**src/rtl/inst_sched_pkg.sv**
```systemverilog
// Shared constants for the round-robin instance scheduler: default sizing
// and the scheduler FSM state encoding.
package inst_sched_pkg;

  localparam int DEF_NUM_INST = 5;
  localparam int DEF_MAX_HOLD = 16;

  typedef logic [1:0] state_t;

  localparam state_t ST_IDLE    = 2'd0;
  localparam state_t ST_GRANT   = 2'd1;
  localparam state_t ST_RELEASE = 2'd2;

endpackage

```
**src/rtl/rr_pick.sv**
```systemverilog
// Combinational rotate-and-priority-encode: finds the first set request bit
// searching upward from ptr, wrapping from NUM_INST-1 back to 0.
module rr_pick
  import inst_sched_pkg::*;
#(
  parameter int NUM_INST = DEF_NUM_INST,
  parameter int IDX_W    = $clog2(NUM_INST)
) (
  input  logic [NUM_INST-1:0] req,
  input  logic [IDX_W-1:0]    ptr,
  output logic                found,
  output logic [IDX_W-1:0]    index
);

  int               cand;
  logic [IDX_W-1:0] cand_idx;

  // Walk offsets 0..NUM_INST-1 from ptr; the first hit wins.
  always_comb begin
    found    = 1'b0;
    index    = '0;
    cand     = 0;
    cand_idx = '0;
    for (int i = 0; i < NUM_INST; i++) begin
      cand = int'(ptr) + i;
      if (cand >= NUM_INST) cand = cand - NUM_INST;
      cand_idx = IDX_W'(cand);
      if (!found && req[cand_idx]) begin
        found = 1'b1;
        index = cand_idx;
      end
    end
  end

endmodule

```
**src/rtl/inst_rr_scheduler.sv**
```systemverilog
// Round-robin grant of one shared resource among child instances.
// Define SCHED_HOLD_TIMEOUT_EN to build the MAX_HOLD grant revocation.
module inst_rr_scheduler
  import inst_sched_pkg::*;
#(
  parameter int NUM_INST = DEF_NUM_INST,
  parameter int MAX_HOLD = DEF_MAX_HOLD,
  parameter int IDX_W    = $clog2(NUM_INST)
) (
  input  logic                clk,
  input  logic                rst_n,
  input  logic [NUM_INST-1:0] req,
  input  logic [NUM_INST-1:0] done,
  output logic [NUM_INST-1:0] grant,
  output logic [IDX_W-1:0]    grant_idx,
  output logic                busy,
  output logic                timeout
);

  state_t           state;
  logic [IDX_W-1:0] ptr;
  logic             pick_found;
  logic [IDX_W-1:0] pick_idx;
  logic             rel_normal;
  logic             rel_now;
  logic [IDX_W-1:0] ptr_next;

  rr_pick #(
    .NUM_INST (NUM_INST),
    .IDX_W    (IDX_W)
  ) u_pick (
    .req   (req),
    .ptr   (ptr),
    .found (pick_found),
    .index (pick_idx)
  );

  assign rel_normal = done[grant_idx] | ~req[grant_idx];
  assign ptr_next   = (grant_idx == IDX_W'(NUM_INST - 1)) ? '0 : grant_idx + 1'b1;

`ifdef SCHED_HOLD_TIMEOUT_EN
  localparam int CNT_W = (MAX_HOLD > 2) ? $clog2(MAX_HOLD) : 1;

  logic [CNT_W-1:0] hold_cnt;
  logic             hold_hit;

  assign hold_hit = (hold_cnt == CNT_W'(MAX_HOLD - 1));
  assign rel_now  = rel_normal | hold_hit;

  // Counter sits at zero outside GRANT so every grant starts fresh; a normal
  // release in the limit cycle takes precedence and suppresses the pulse.
  always_ff @(posedge clk or negedge rst_n) begin
    if (!rst_n) begin
      hold_cnt <= '0;
      timeout  <= 1'b0;
    end else begin
      timeout  <= (state == ST_GRANT) && hold_hit && !rel_normal;
      hold_cnt <= ((state == ST_GRANT) && !rel_now) ? hold_cnt + 1'b1 : '0;
    end
  end
`else
  assign rel_now = rel_normal;
  assign timeout = 1'b0;
`endif

  always_ff @(posedge clk or negedge rst_n) begin
    if (!rst_n) begin
      state     <= ST_IDLE;
      ptr       <= '0;
      grant     <= '0;
      grant_idx <= '0;
      busy      <= 1'b0;
    end else begin
      case (state)
        ST_IDLE: begin
          if (pick_found) begin
            grant     <= NUM_INST'(1) << pick_idx;
            grant_idx <= pick_idx;
            busy      <= 1'b1;
            state     <= ST_GRANT;
          end
        end
        ST_GRANT: begin
          if (rel_now) begin
            grant <= '0;
            busy  <= 1'b0;
            ptr   <= ptr_next;
            state <= ST_RELEASE;
          end
        end
        ST_RELEASE: state <= ST_IDLE;
        default:    state <= ST_IDLE;
      endcase
    end
  end

endmodule

```
**config.mk**
```make
export PLATFORM = ihp-sg13g2
export DESIGN_NAME = inst_rr_scheduler
export DESIGN_NICKNAME = d
export VERILOG_FILES = /design/src/rtl/inst_sched_pkg.sv /design/src/rtl/rr_pick.sv /design/src/rtl/inst_rr_scheduler.sv
export SDC_FILE = /design/constraint.sdc
export NUM_CORES = 1
export LEC_CHECK = 0
export ABC_AREA = 1
export ABC_CLOCK_PERIOD_IN_PS = 1850
export BUFFER_PORTS_ARGS = -buffer_cell sg13g2_buf_4
export CORE_ASPECT_RATIO = 0.75
export CORE_MARGIN = 24
export CORE_UTILIZATION = 27
export CTS_CLUSTER_DIAMETER = 150
export DETAILED_ROUTE_END_ITERATION = 10
export PLACE_DENSITY_LB_ADDON = 0.08
export SYNTH_ARGS = -nofsm -noshare
export SYNTH_HDL_FRONTEND = slang
export SYNTH_SLANG_ARGS = --single-unit
```
**constraint.sdc**
```tcl
create_clock -name clk -period 1.85 [get_ports clk]
set_input_delay 0.2775 -clock clk [delete_from_list [all_inputs] [get_ports clk]]
set_output_delay 0.2775 -clock clk [all_outputs]
set_load 0.01 [all_outputs]
```
# Word-level counts from Yosys, hierarchy flattened
# Cells that the tools add are included.
# totals
latchBits	0
mem_bits_ro	0
ff_bits	14
mem_bits_rw	0
memories	0
# classes
n_eq_ne	4
n_lt_le_gt_ge	11
bitwise_logic	2
div	0
n_mul	0
shifts	1
add_sub_neg	10
muxes	39
reduce_logical	14
# ops
op	n
3-bit two-way mux	11
3-bit by 4-bit < comparator with 1-bit output (second input constant)	6
1-bit binary-select mux with 3-bit select	7
4-bit by 3-bit >= comparator with 1-bit output (second input constant)	4
3-bit subtractor (second input constant)	5
1-bit two-way mux	14
5-bit two-way mux	2
5-bit one-hot mux with 2 select lines	1
3-bit by 2-bit adder with 4-bit output (second input constant)	2
2-bit AND reduction	3
1-bit by 3-bit left shift with 5-bit output (first input constant)	1
3-bit by 1-bit adder with 4-bit output (second input constant)	1
3-bit by 3-bit adder with 4-bit output (second input constant)	1
1-bit logical AND	4
1-bit logical NOT	4
2-bit two-way mux	2
2-bit != test (second input constant)	2
2-bit one-hot mux with 2 select lines	1
3-bit by 1-bit adder with 3-bit output (second input constant)	1
3-bit == test (second input constant)	1
3-bit >= comparator (second input constant)	1
3-bit AND reduction	1
2-bit by 1-bit == test with 1-bit output (second input constant)	1
2-bit logical NOT	1
other kinds (4)	4

# Longest topological paths before layout
# Gate-level depths: netlist of the first run.
# logic_depth
ltp_word	20
depth_mapped	18
ltp_nobuf	17

# Cells and area by module
# From an unflattened synthesis of the first run, not the netlist that was laid out.
# hier_totals
hier_cells	214
hier_area_um2	2453.0
# by_module_without_submodules
mod	n_inst	area_per_inst_um2	cells_each	seq_area_each_um2
inst_rr_scheduler	1	1500.5	99	685.8
rr_pick	1	952.5	115	0.0

# Worst setup path before layout of the first run
# OpenSTA, ideal clock, no wires.
# synth_path
path_kind	register to register
from	register ptr[0]
to	register grant[2]
stages_incl_launch_ff	15
path_slack_ns	0.295
arrival_ns	1.435
required_ns	1.731
setup_ns	0.119
cell_sequence	dfrbpq_1 > buf_8 > xor2_1 > nand3_1 > nand3_1 > nor2b_2 > nand2_2 > nor3_2 > nand2_2 > nand2_2 > inv_4 > nor2_2 > nor2_2 > nand2b_1 > nand2_1
# synth_via
elab_chain_cells	20
word_cells_on_any_way	52
cone_classes	9 x add/sub; 5 x order compare; 1 x eq/ne; 1 x shift; 27 x mux; 9 x reduce/logical
# synth_rtl
element	line_no	text
start, declared	inst_rr_scheduler.sv:21	logic [IDX_W-1:0] ptr;
start signal, assigned	inst_rr_scheduler.sv:87	ptr <= ptr_next;
parallel branches: the longest is 20 deep, another holds 3-bit by 1-bit adder with 4-bit output	n/a	
end signal, assigned	inst_rr_scheduler.sv:77	grant <= NUM_INST'(1) << pick_idx;
end, declared	inst_rr_scheduler.sv:14	output logic [NUM_INST-1:0] grant,
# Several ways; the timed one is not identified. The select of a mux whose other input is x is not followed.
# A chain may end at the register's enable or synchronous reset.

# Worst setup path in the final report of the first run
# layout_path
from	register ptr[1]
to	register grant[4]
# The elaborated chain is that of the path after synthesis.

==> results of run 1 <==
==> metrics by stage <==
stage                     worst slack [ps]  hold slack [ps]  setup TNS, ps
after floorplan                      295.5            296.7              0
after global placement               68.84            285.4              0
after detailed placement             57.32            286.6              0
after CTS                            53.00            300.7              0
after global routing                -1.613            309.4         -1.613
final                                158.4            296.7              0
==> kinds of logic (layout without fill, tap and decap cells) <==
family                    Yosys count  in the layout  synth area share
and+or+nand+nor                   127            127            0.4715
AOI/OAI and AO/OA                  32             32            0.1375
buffers and inverters              23             59           0.07724
DFF                                14             14            0.3041
other                               1              1          0.003218
xor gates and xnor gates            1              1          0.006436
==> routing by layer <==
layer   global-route usage  vias to the layer above
Metal1                   -                      723
Metal4                   0                        0
Metal3             0.06671                       10
Metal2             0.08264                      599
Metal5                   0                        -
==> cell usage in the layout (no fill, tap or decap), drive strengths merged, types with 2 or more instances in the layout <==
cell type / synthesis / layout
nor3: 3 / 3
nand3b: 2 / 2
inv: 20 / 20
nand2b: 4 / 4
nor2: 24 / 24
a21o: 2 / 2
nand2: 67 / 67
nor2b: 8 / 8
buf: 3 / 39
a21oi: 12 / 12
and2: 2 / 2
o21ai: 13 / 13
a22oi: 4 / 4
nand3: 16 / 16
dfrbpq: 14 / 14
==> worst min path at each step <==
stage,to,slack [ps]
2_1_floorplan,grant[0],300
3_3_place_gp,grant[0],290
3_5_place_dp,grant[2],290
4_1_cts,grant[0],300
5_1_grt,grant[1],310
6_report,grant[0],300
==> worst reg2reg max path: stages (launching register included) <==
cell	delay, ps
dfrbpq_2	230
buf_8	90
inv_8	30
nand2_2	70
buf_1	100
nand2_2	60
nand2_1	60
nand3_1	90
nor2b_2	160
nand2_2	80
nor3_2	160
nand2_2	70
nand2_2	60
inv_4	30
buf_1	120
o21ai_1	100
nand2_1	70
==> sequential cells by signal (all words and copies together), names as in the netlist <==
register and cells:
grant 5, grant_idx 3, state 2, ptr 3, busy 1
==> what timing repair did <==
| action | in CTS | in global routing |
|---|---|---|
| setup buffers | 0 | 5 |
| endpoints found under the setup margin | 0 | 9 |
| hold buffers | 0 | 0 |
| resized for setup | 0 | 9 |
==> area by class of cell <==
type / count / share of cell area
tie cells: 1 / 0.002665
flip-flops and latches: 14 / 0.2538
multi-input cells: 160 / 0.5150
inverters: 20 / 0.04797
repair buffers: 36 / 0.1646
clock buffers: 3 / 0.01599
==> results by group, run 1 <==
Worst setup path
  – Worst reg-to-reg setup slack: ~160 ps
  – Worst EP arrival: approximately 1800 ps
  – CP Max Fanout: 7
  – Data required, critical path: roughly 1900 ps
  – CP top delay family: simple AND/OR/NAND/NOR gates
  – Setup crit start: ptr[1]
  – Max incr delay on CP: around 230 ps
  – CP max-delay cell: dfrbpq_2
  – Reg-to-Reg Start: ptr[1]
  – Critical Path End: grant[4]
  – CP endpoint kind: register
  – Crit path kind: register to register
  – CP startpoint kind: register
  – Critical-path cell list: buf_8, inv_8, nand2_2, buf_1, nand2_2, nand2_1, nand3_1, nor2b_2, nand2_2, nor3_2, nand2_2, nand2_2, inv_4, buf_1, o21ai_1, nand2_1
  – Reg-to-Reg End: grant[4]
  – Most frequent CP cell: nand2_2
  – WP depth: 16
  – R2R depth: 16
  – CP bufs+invs: 5

Logic synthesis
  – Dominant cell type by area after synthesis: dfrbpq_1
  – Area contributors post-synth: dfrbpq_1 (30%), nand2_1 (18%), nor2_1 (6.8%), nand3_1 (6.4%), nand2_2 (5.3%)
  – Yosys reg bits: 14
  – Avg Inst Size Synth: 11.39 sq um
  – Synthesized area: around 2300 sq um
  – Register area share after synthesis: 0.3041
  – Top cell type's share of synthesized area: 0.3041
  – Distinct cells, synth: 29
  – Main synth FF type: dfrbpq_1
  – Gate Count Post-Synth: about 200
  – Most frequent cells after synthesis: nand2_1 (56), nor2_1 (21), inv_1 (17), nand3_1 (16), dfrbpq_1 (14)
  – Synth warn: 1
  – Syn_nets: 210
  – Count leader, synth: nand2_1

STA
  – Max-fanout violation count: 0
  – Min cycle time layout: around 1700 ps
  – Final Hold Fails: 0
  – Max frequency: roughly 590 MHz
  – Slew headroom: 0.9139
  – Final setup viols: 0
  – Clock Skew: roughly 3.8 ps
  – Max-slew violation count: 0
  – Fin crit share: 0.9144
  – Slew at the pin with the worst max-slew slack: about 220 ps

Routing
  – Drt wl/cell: approximately 22 um
  – DRT antenna net count: 0
  – Total Routed Length: approximately 5200 um
  – WL Metal2: 2638 um
  – 1st-iter DRT viols: 88
  – Vias: between 1000 and 1500
  – DRT Pass-1 Iters: 4
  – Metal3 routed WL: about 2600 um
  – DR WL Metal4: between 30 and 40 um
  – DRC viols: 0
  – DR vias/cell: approximately 5.7
  – Highest routed layer: Metal4

Clock network
  – Root Driver: buf_4
  – Htree depth: 1
  – Worst-path clk slew: about 50 ps
  – CTS sink cnt: 14
  – Clk buf depth: 2
  – Clock Latency Late Sink: 180 ps
  – Num CTS Buffers: 3
  – CTS tree: done

Final layout
  – Final non-filler cell total: approximately 230
  – Final Util: 0.3427
  – Filler cells: ~540
  – Area of the multi-input gates: about 1400 sq um
  – Share of layout cells above drive strength 1: 0.2308
  – Area growth syn-to-layout: 20.76%
  – Nets@finish: 248
  – Antenna diodes: 0
  – Reg area: approximately 700 sq um
  – Finished Cell Area: 2723 sq um

Floorplanning
  – Io pins: 22
  – Die Y: between 100 and 150 um
  – CORE AREA: slightly below 8000 sq um
  – Num tapcells: 0
  – Die area: 19520 sq um
  – Initial core utilization: 0.2838
  – Placement Rows: 20
  – Die X: between 150 and 200 um

Outcome
  – Status: completed

Global route
  – GRT Overall Usage: 0.03691
  – Initial antenna violation count: 0
  – Congestion Overflow GR: 0
  – First-pass GRT wire length: about 8000 um
  – Pin count of the biggest net entering global routing: 9
  – Vias in the first global route: between 1000 and 1500

Worst hold path
  – WHS Path Cells: 2
  – HP Start: grant[0]
  – Hold WC Path Type: register to register

Place
  – DP HPWL: about 4400 um
  – Buffers on Ports: 20
  – DP Area: ~2600 sq um
  – RD Place Congestion: 0.4648
  – Dpl cells: 226

Job
  – # Max-Cap Violations: 0
Power of run 1 is left out: the tool's default activity adds up to more than one toggle a clock period on the data nets, which glitch-free logic cannot reach.
==> run 2: changes to the inputs <==
--- a/config.mk
+++ b/config.mk
@@ -10,10 +10,10 @@
 export BUFFER_PORTS_ARGS = -buffer_cell sg13g2_buf_4
 export CORE_ASPECT_RATIO = 0.75
 export CORE_MARGIN = 24
-export CORE_UTILIZATION = 27
+export CORE_UTILIZATION = 40
 export CTS_CLUSTER_DIAMETER = 150
 export DETAILED_ROUTE_END_ITERATION = 10
-export PLACE_DENSITY_LB_ADDON = 0.08
+export PLACE_DENSITY_LB_ADDON = 0.2
 export SYNTH_ARGS = -nofsm -noshare
 export SYNTH_HDL_FRONTEND = slang
 export SYNTH_SLANG_ARGS = --single-unit
==> run 2 against run 1 <==
Compared with the run above: critical path depth did not move; via count rose by 3.3%; final area fell by 1.9%; setup slack got worse by 37 ps; non-clock buffer count fell by 4; cell count fell by 1.7%; core utilization rose by 17 points; worst hold slack improved by 1.1 ps; count of clock-buffer cells in the layout did not move.
==> results by group, run 2 (same netlist as run 1, synthesis figures left out) <==
Routing
  – Vias: 1376
  – DRT antenna net count: 0
  – DR vias/cell: 5.983
  – DRC viols: 0
  – DRT Pass-1 Iters: 4
  – 1st-iter DRT viols: 87
  – Drt wl/cell: about 21 um
  – Total Routed Length: roughly 4900 um

Worst setup path
  – Setup crit start: ptr[1]
  – Reg-to-Reg Start: ptr[1]
  – Max incr delay on CP: about 250 ps
  – WP depth: 16
  – Critical-path cell list: buf_2, nand2_1, nand2_1, nand2_1, nand3_1, nand2_2, nand2_2, nand2_2, nor3_2, nand2_2, nand2_2, inv_4, nor2_2, buf_1, nand2_1, nand2_1
  – CP endpoint kind: register
  – Crit path kind: register to register
  – Worst EP arrival: roughly 1800 ps
  – CP top delay family: simple AND/OR/NAND/NOR gates
  – Data required, critical path: 1910 ps
  – CP Max Fanout: 8
  – CP bufs+invs: 3
  – CP max-delay cell: dfrbpq_2
  – R2R depth: 16
  – CP startpoint kind: register

Worst hold path
  – HP Start: grant[1]
  – Hold WC Path Type: register to register
  – WHS Path Cells: 2

Global route
  – GRT Overall Usage: 0.04558
  – Vias in the first global route: 1412
  – Initial antenna violation count: 0
  – Congestion Overflow GR: 0
  – Pin count of the biggest net entering global routing: 9
  – First-pass GRT wire length: about 8000 um

Place
  – Setup WS pre-CTS: approximately 5.5 ps
  – DP HPWL: between 3000 and 4000 um
  – Buffers on Ports: 20
  – Dpl cells: approximately 220
  – RD Place Congestion: 0.4952
  – DP Area: 2529 sq um

Final layout
  – Area of the multi-input gates: around 1400 sq um
  – Max reg flops: 5
  – Share of layout cells above drive strength 1: 0.2435
  – Final Util: 0.5115
  – Largest reg by FF count: grant
  – Area growth syn-to-layout: 18.50%
  – Filler cells: 330
  – Most frequent cells in the layout: nand2_1 (52), buf_4 (23), nor2_1 (20)
  – Antenna diodes: 0
  – Finished Cell Area: approximately 2700 sq um
  – Commonest non-fill, non-tap cell in the layout: nand2_1
  – Nets@finish: 244
  – Reg area: between 600 and 700 sq um
  – Final non-filler cell total: 230
  – Largest registers: grant (5), grant_idx (3), ptr (3)

STA
  – Max-fanout violation count: 0
  – Final Hold Fails: 0
  – Final setup viols: 0
  – Min cycle time layout: around 1700 ps
  – Slew at the pin with the worst max-slew slack: between 200 and 250 ps
  – Max-slew violation count: 0
  – Post-layout worst setup margin: between 100 and 150 ps
  – Slew headroom: 0.9102
  – Fin crit share: 0.9346
  – Clock Skew: 1.723 ps
  – Max frequency: approximately 580 MHz

Clock network
  – CTS sink cnt: 14
  – Htree depth: 1
  – Root Driver: buf_4
  – Num CTS Buffers: 3
  – Clk buf depth: 2
  – Worst-path clk slew: 50 ps
  – Clock Latency Late Sink: between 150 and 200 ps
  – CTS tree: done

Floorplanning
  – Initial core utilization: 0.4316
  – Die Y: 113.0 um
  – Die X: approximately 130 um
  – CORE AREA: 5225 sq um
  – Die area: between 15000 and 20000 sq um
  – Io pins: 22
  – Num tapcells: 0
  – Placement Rows: 16

Job
  – # Max-Cap Violations: 0

Outcome
  – Status: completed
-- run 2: changes by cell type in the layout (fill, tap and decap cells not counted) --
cell / change
buf_4: -1
nor2_1: -1
nand2_1: -2
nor2_2: +1
nand2_2: +2
a21oi_2: +1
a21oi_1: -1
buf_8: -2
buf_1: -2
buf_2: +1
-- run 2: repair_timing --
| action | 4_1_cts | 5_1_grt |
|---|---|---|
| pin swaps | 1 | 4 |
| hold endpoints to repair | 0 | 0 |
| endpoints found under the setup margin | 4 | 7 |
| hold buffers | 0 | 0 |
| resized for setup | 0 | 12 |
| setup buffers | 2 | 6 |
-- run 2: final cells by class --
| type | count | area share |
|---|---|---|
| Multi-Input combinational cell | 160 | 0.5309 |
| Sequential cell | 14 | 0.2587 |
| Inverter | 20 | 0.04888 |
| Timing Repair Buffer | 32 | 0.1426 |
| Tie cell | 1 | 0.002716 |
| Clock buffer | 3 | 0.01629 |
-- run 2: per-layer routing --
layer | up-vias | share of wire | global-route usage | wire length, um
Metal1 | 715 | - | - | -
Metal5 | - | 0.0018 | 0 | 9
Metal4 | 4 | 0.016 | 0 | 79
Metal2 | 629 | 0.50 | 0.1029 | 2448
Metal3 | 28 | 0.49 | 0.08150 | 2402
-- run 2: worst paths after layout --
path | slack (ps) | to
worst max-delay path | 120 | grant[2]
worst min-delay path | 300 | grant[1]
max in group asynchronous | 1250 | grant_idx[1]
worst min register to register | 300 | grant[1]
worst max register to register | 120 | grant[2]
min in group asynchronous | 310 | busy
-- run 2: worst reg2reg max path: cells and delay by family (launching register included) --
family / cells / stage delay, ps
buf+inv: 3 / 310
flops: 1 / 250
simple gates: 13 / 1050
-- run 2: metrics by stage --
stage	hold WS, ps	setup TNS (ps)
2_1_floorplan	296.7	0
5_1_grt	307.6	-73.00
3_3_place_gp	285.5	0
4_1_cts	304.8	0
3_5_place_dp	288.0	0
6_report	297.8	0
Power of run 2 is left out for the same reason.
==> run 3: changes to the inputs <==
--- a/config.mk
+++ b/config.mk
@@ -14,6 +14,7 @@
 export CTS_CLUSTER_DIAMETER = 150
 export DETAILED_ROUTE_END_ITERATION = 10
 export PLACE_DENSITY_LB_ADDON = 0.2
+export RECOVER_POWER = 25
 export SYNTH_ARGS = -nofsm -noshare
 export SYNTH_HDL_FRONTEND = slang
 export SYNTH_SLANG_ARGS = --single-unit
==> run 3 against run 2 <==
Compared with the run above: sequential share of layout area grew 0.070 points; critical path depth is the same; non-clock buffer count is the same; count of clock-buffer cells in the layout is the same; final area shrank 0.27%; global-route usage is the same; register-to-register slack is essentially flat; clock skew shrank 0.57 ps; worst hold slack is essentially flat; maximum frequency grew 0.33%.
==> results by group, run 3 (same netlist as run 1, synthesis figures left out) <==
Outcome
  – Status: completed

Final layout
  – Max reg flops: 5
  – Commonest non-fill, non-tap cell in the layout: nand2_1
  – Largest reg by FF count: grant
  – Nets@finish: around 240
  – Largest registers: grant (5), grant_idx (3), ptr (3)
  – Most frequent cells in the layout: nand2_1 (52), buf_4 (22), nor2_1 (20)
  – Area growth syn-to-layout: 18.18%
  – Final non-filler cell total: 230
  – Share of layout cells above drive strength 1: 0.2391
  – Finished Cell Area: about 2700 sq um
  – Antenna diodes: 0

Worst setup path
  – CP Max Fanout: 8
  – Reg-to-Reg End: grant[2]
  – CP startpoint kind: register
  – Crit path kind: register to register
  – CP endpoint kind: register
  – R2R depth: 16
  – Data required, critical path: 1910 ps
  – Worst reg-to-reg setup slack: between 100 and 150 ps
  – Critical-path cell list: buf_2, nand2_1, nand2_1, nand2_1, nand3_1, nand2_2, nand2_2, nand2_2, nor3_2, nand2_2, nand2_2, inv_4, nor2_2, buf_1, nand2_1, nand2_1
  – CP max-delay cell: dfrbpq_2
  – Worst EP arrival: ~1800 ps
  – Reg-to-Reg Start: ptr[1]
  – Max incr delay on CP: between 200 and 300 ps

Global route
  – GRT Overall Usage: 0.04558
  – Initial antenna violation count: 0
  – First-pass GRT wire length: between 7000 and 8000 um
  – Vias in the first global route: 1412
  – Congestion Overflow GR: 0
  – Pin count of the biggest net entering global routing: 9

Floorplanning
  – Die Y: between 100 and 150 um
  – Die area: about 15000 sq um
  – CORE AREA: 5225 sq um
  – Io pins: 22
  – Num tapcells: 0
  – Initial core utilization: 0.4316
  – Placement Rows: 16
  – Die X: ~130 um

Routing
  – DRT antenna net count: 0
  – DRT Pass-1 Iters: 4
  – DRC viols: 0
  – DR vias/cell: 5.991
  – Vias: around 1400
  – Drt wl/cell: between 20 and 25 um
  – Total Routed Length: between 4000 and 5000 um
  – 1st-iter DRT viols: just over 100

Place
  – Buffers on Ports: 20
  – Dpl cells: between 200 and 250
  – DP HPWL: 3985 um
  – DP Area: between 2000 and 3000 sq um
  – Setup WS pre-CTS: approximately 5.5 ps
  – RD Place Congestion: between 0.4 and 0.5

STA
  – Post-layout worst setup margin: between 100 and 150 ps
  – Max-slew violation count: 0
  – Slew headroom: 0.9101
  – Slew at the pin with the worst max-slew slack: between 200 and 250 ps
  – Max frequency: 580.3 MHz
  – Fin crit share: 0.9315
  – Min cycle time layout: between 1500 and 2000 ps
  – Worst Hold Slack: 297.9 ps
  – Final Hold Fails: 0
  – Clock Skew: ~1.2 ps
  – Final setup viols: 0
  – Max-fanout violation count: 0

Worst hold path
  – WHS Path Cells: 2
  – Worst Hold End: grant[1]
  – Hold WC Path Type: register to register
  – HP Start: grant[1]

Clock network
  – Root Driver: buf_4
  – Clk buf depth: 2
  – Num CTS Buffers: 3
  – CTS tree: done
  – Clock Latency Late Sink: 170 ps
  – Htree depth: 1
  – Worst-path clk slew: ~50 ps
  – CTS sink cnt: 14

Job
  – # Max-Cap Violations: 0
[run 3: changes by cell type in the layout (fill, tap and decap cells not counted)]
cell	change
buf_1	+1
buf_4	-1
[run 3: metal layers]
metal / part of all wire / up-vias / GRT usage / routed length (um)
Metal1: - / 715 / - / -
Metal2: 0.50 / 630 / 0.1029 / 2453
Metal3: 0.48 / 29 / 0.08150 / 2393
Metal4: 0.016 / 4 / 0 / 79
Metal5: 0.0018 / - / 0 / 9
[run 3: worst max path at each step]
stage	startpoint	to	slack, ps	depth (start not counted)
4_1_cts	ptr[1]	grant[3]	60	15
3_3_place_gp	ptr[0]	grant[2]	20	16
5_1_grt	ptr[0]	grant[2]	-30	16
3_5_place_dp	ptr[0]	grant[1]	6	16
2_1_floorplan	ptr[0]	grant[2]	300	14
6_report	ptr[1]	grant[2]	130	16
[run 3: final cells by class]
cell class                 instances  area, sq um
tie                                1        7.258
multi-input combinational        160         1419
fill                             331         2560
clock buffer                       3        43.55
timing repair buffer              32        373.8
inverter                          20        130.6
sequential                        14        691.3
[run 3: per-stage QoR]
step | TNS, ps | utilization
after floorplan | 0 | -
after global placement | 0 | 0.4840
after detailed placement | 0 | 0.4840
after CTS | 0 | 0.4955
after global routing | -73.00 | 0.5101
final | 0 | 0.5101
[run 3: what timing repair did]
item | in CTS | in global routing
hold buffers | 0 | 0
resized for setup | 0 | 12
setup endpoints to repair | 4 | 7
hold endpoints to repair | 0 | 0
pin swaps | 1 | 4
setup buffers | 2 | 6
[run 3: worst max-delay path, delay by kind of cell (launching register included)]
family                 cells  cell delay (ps)
buffers and inverters      3              310
AND/OR/NAND/NOR           13             1050
flip-flops                 1              250
Power of run 3 is left out for the same reason.
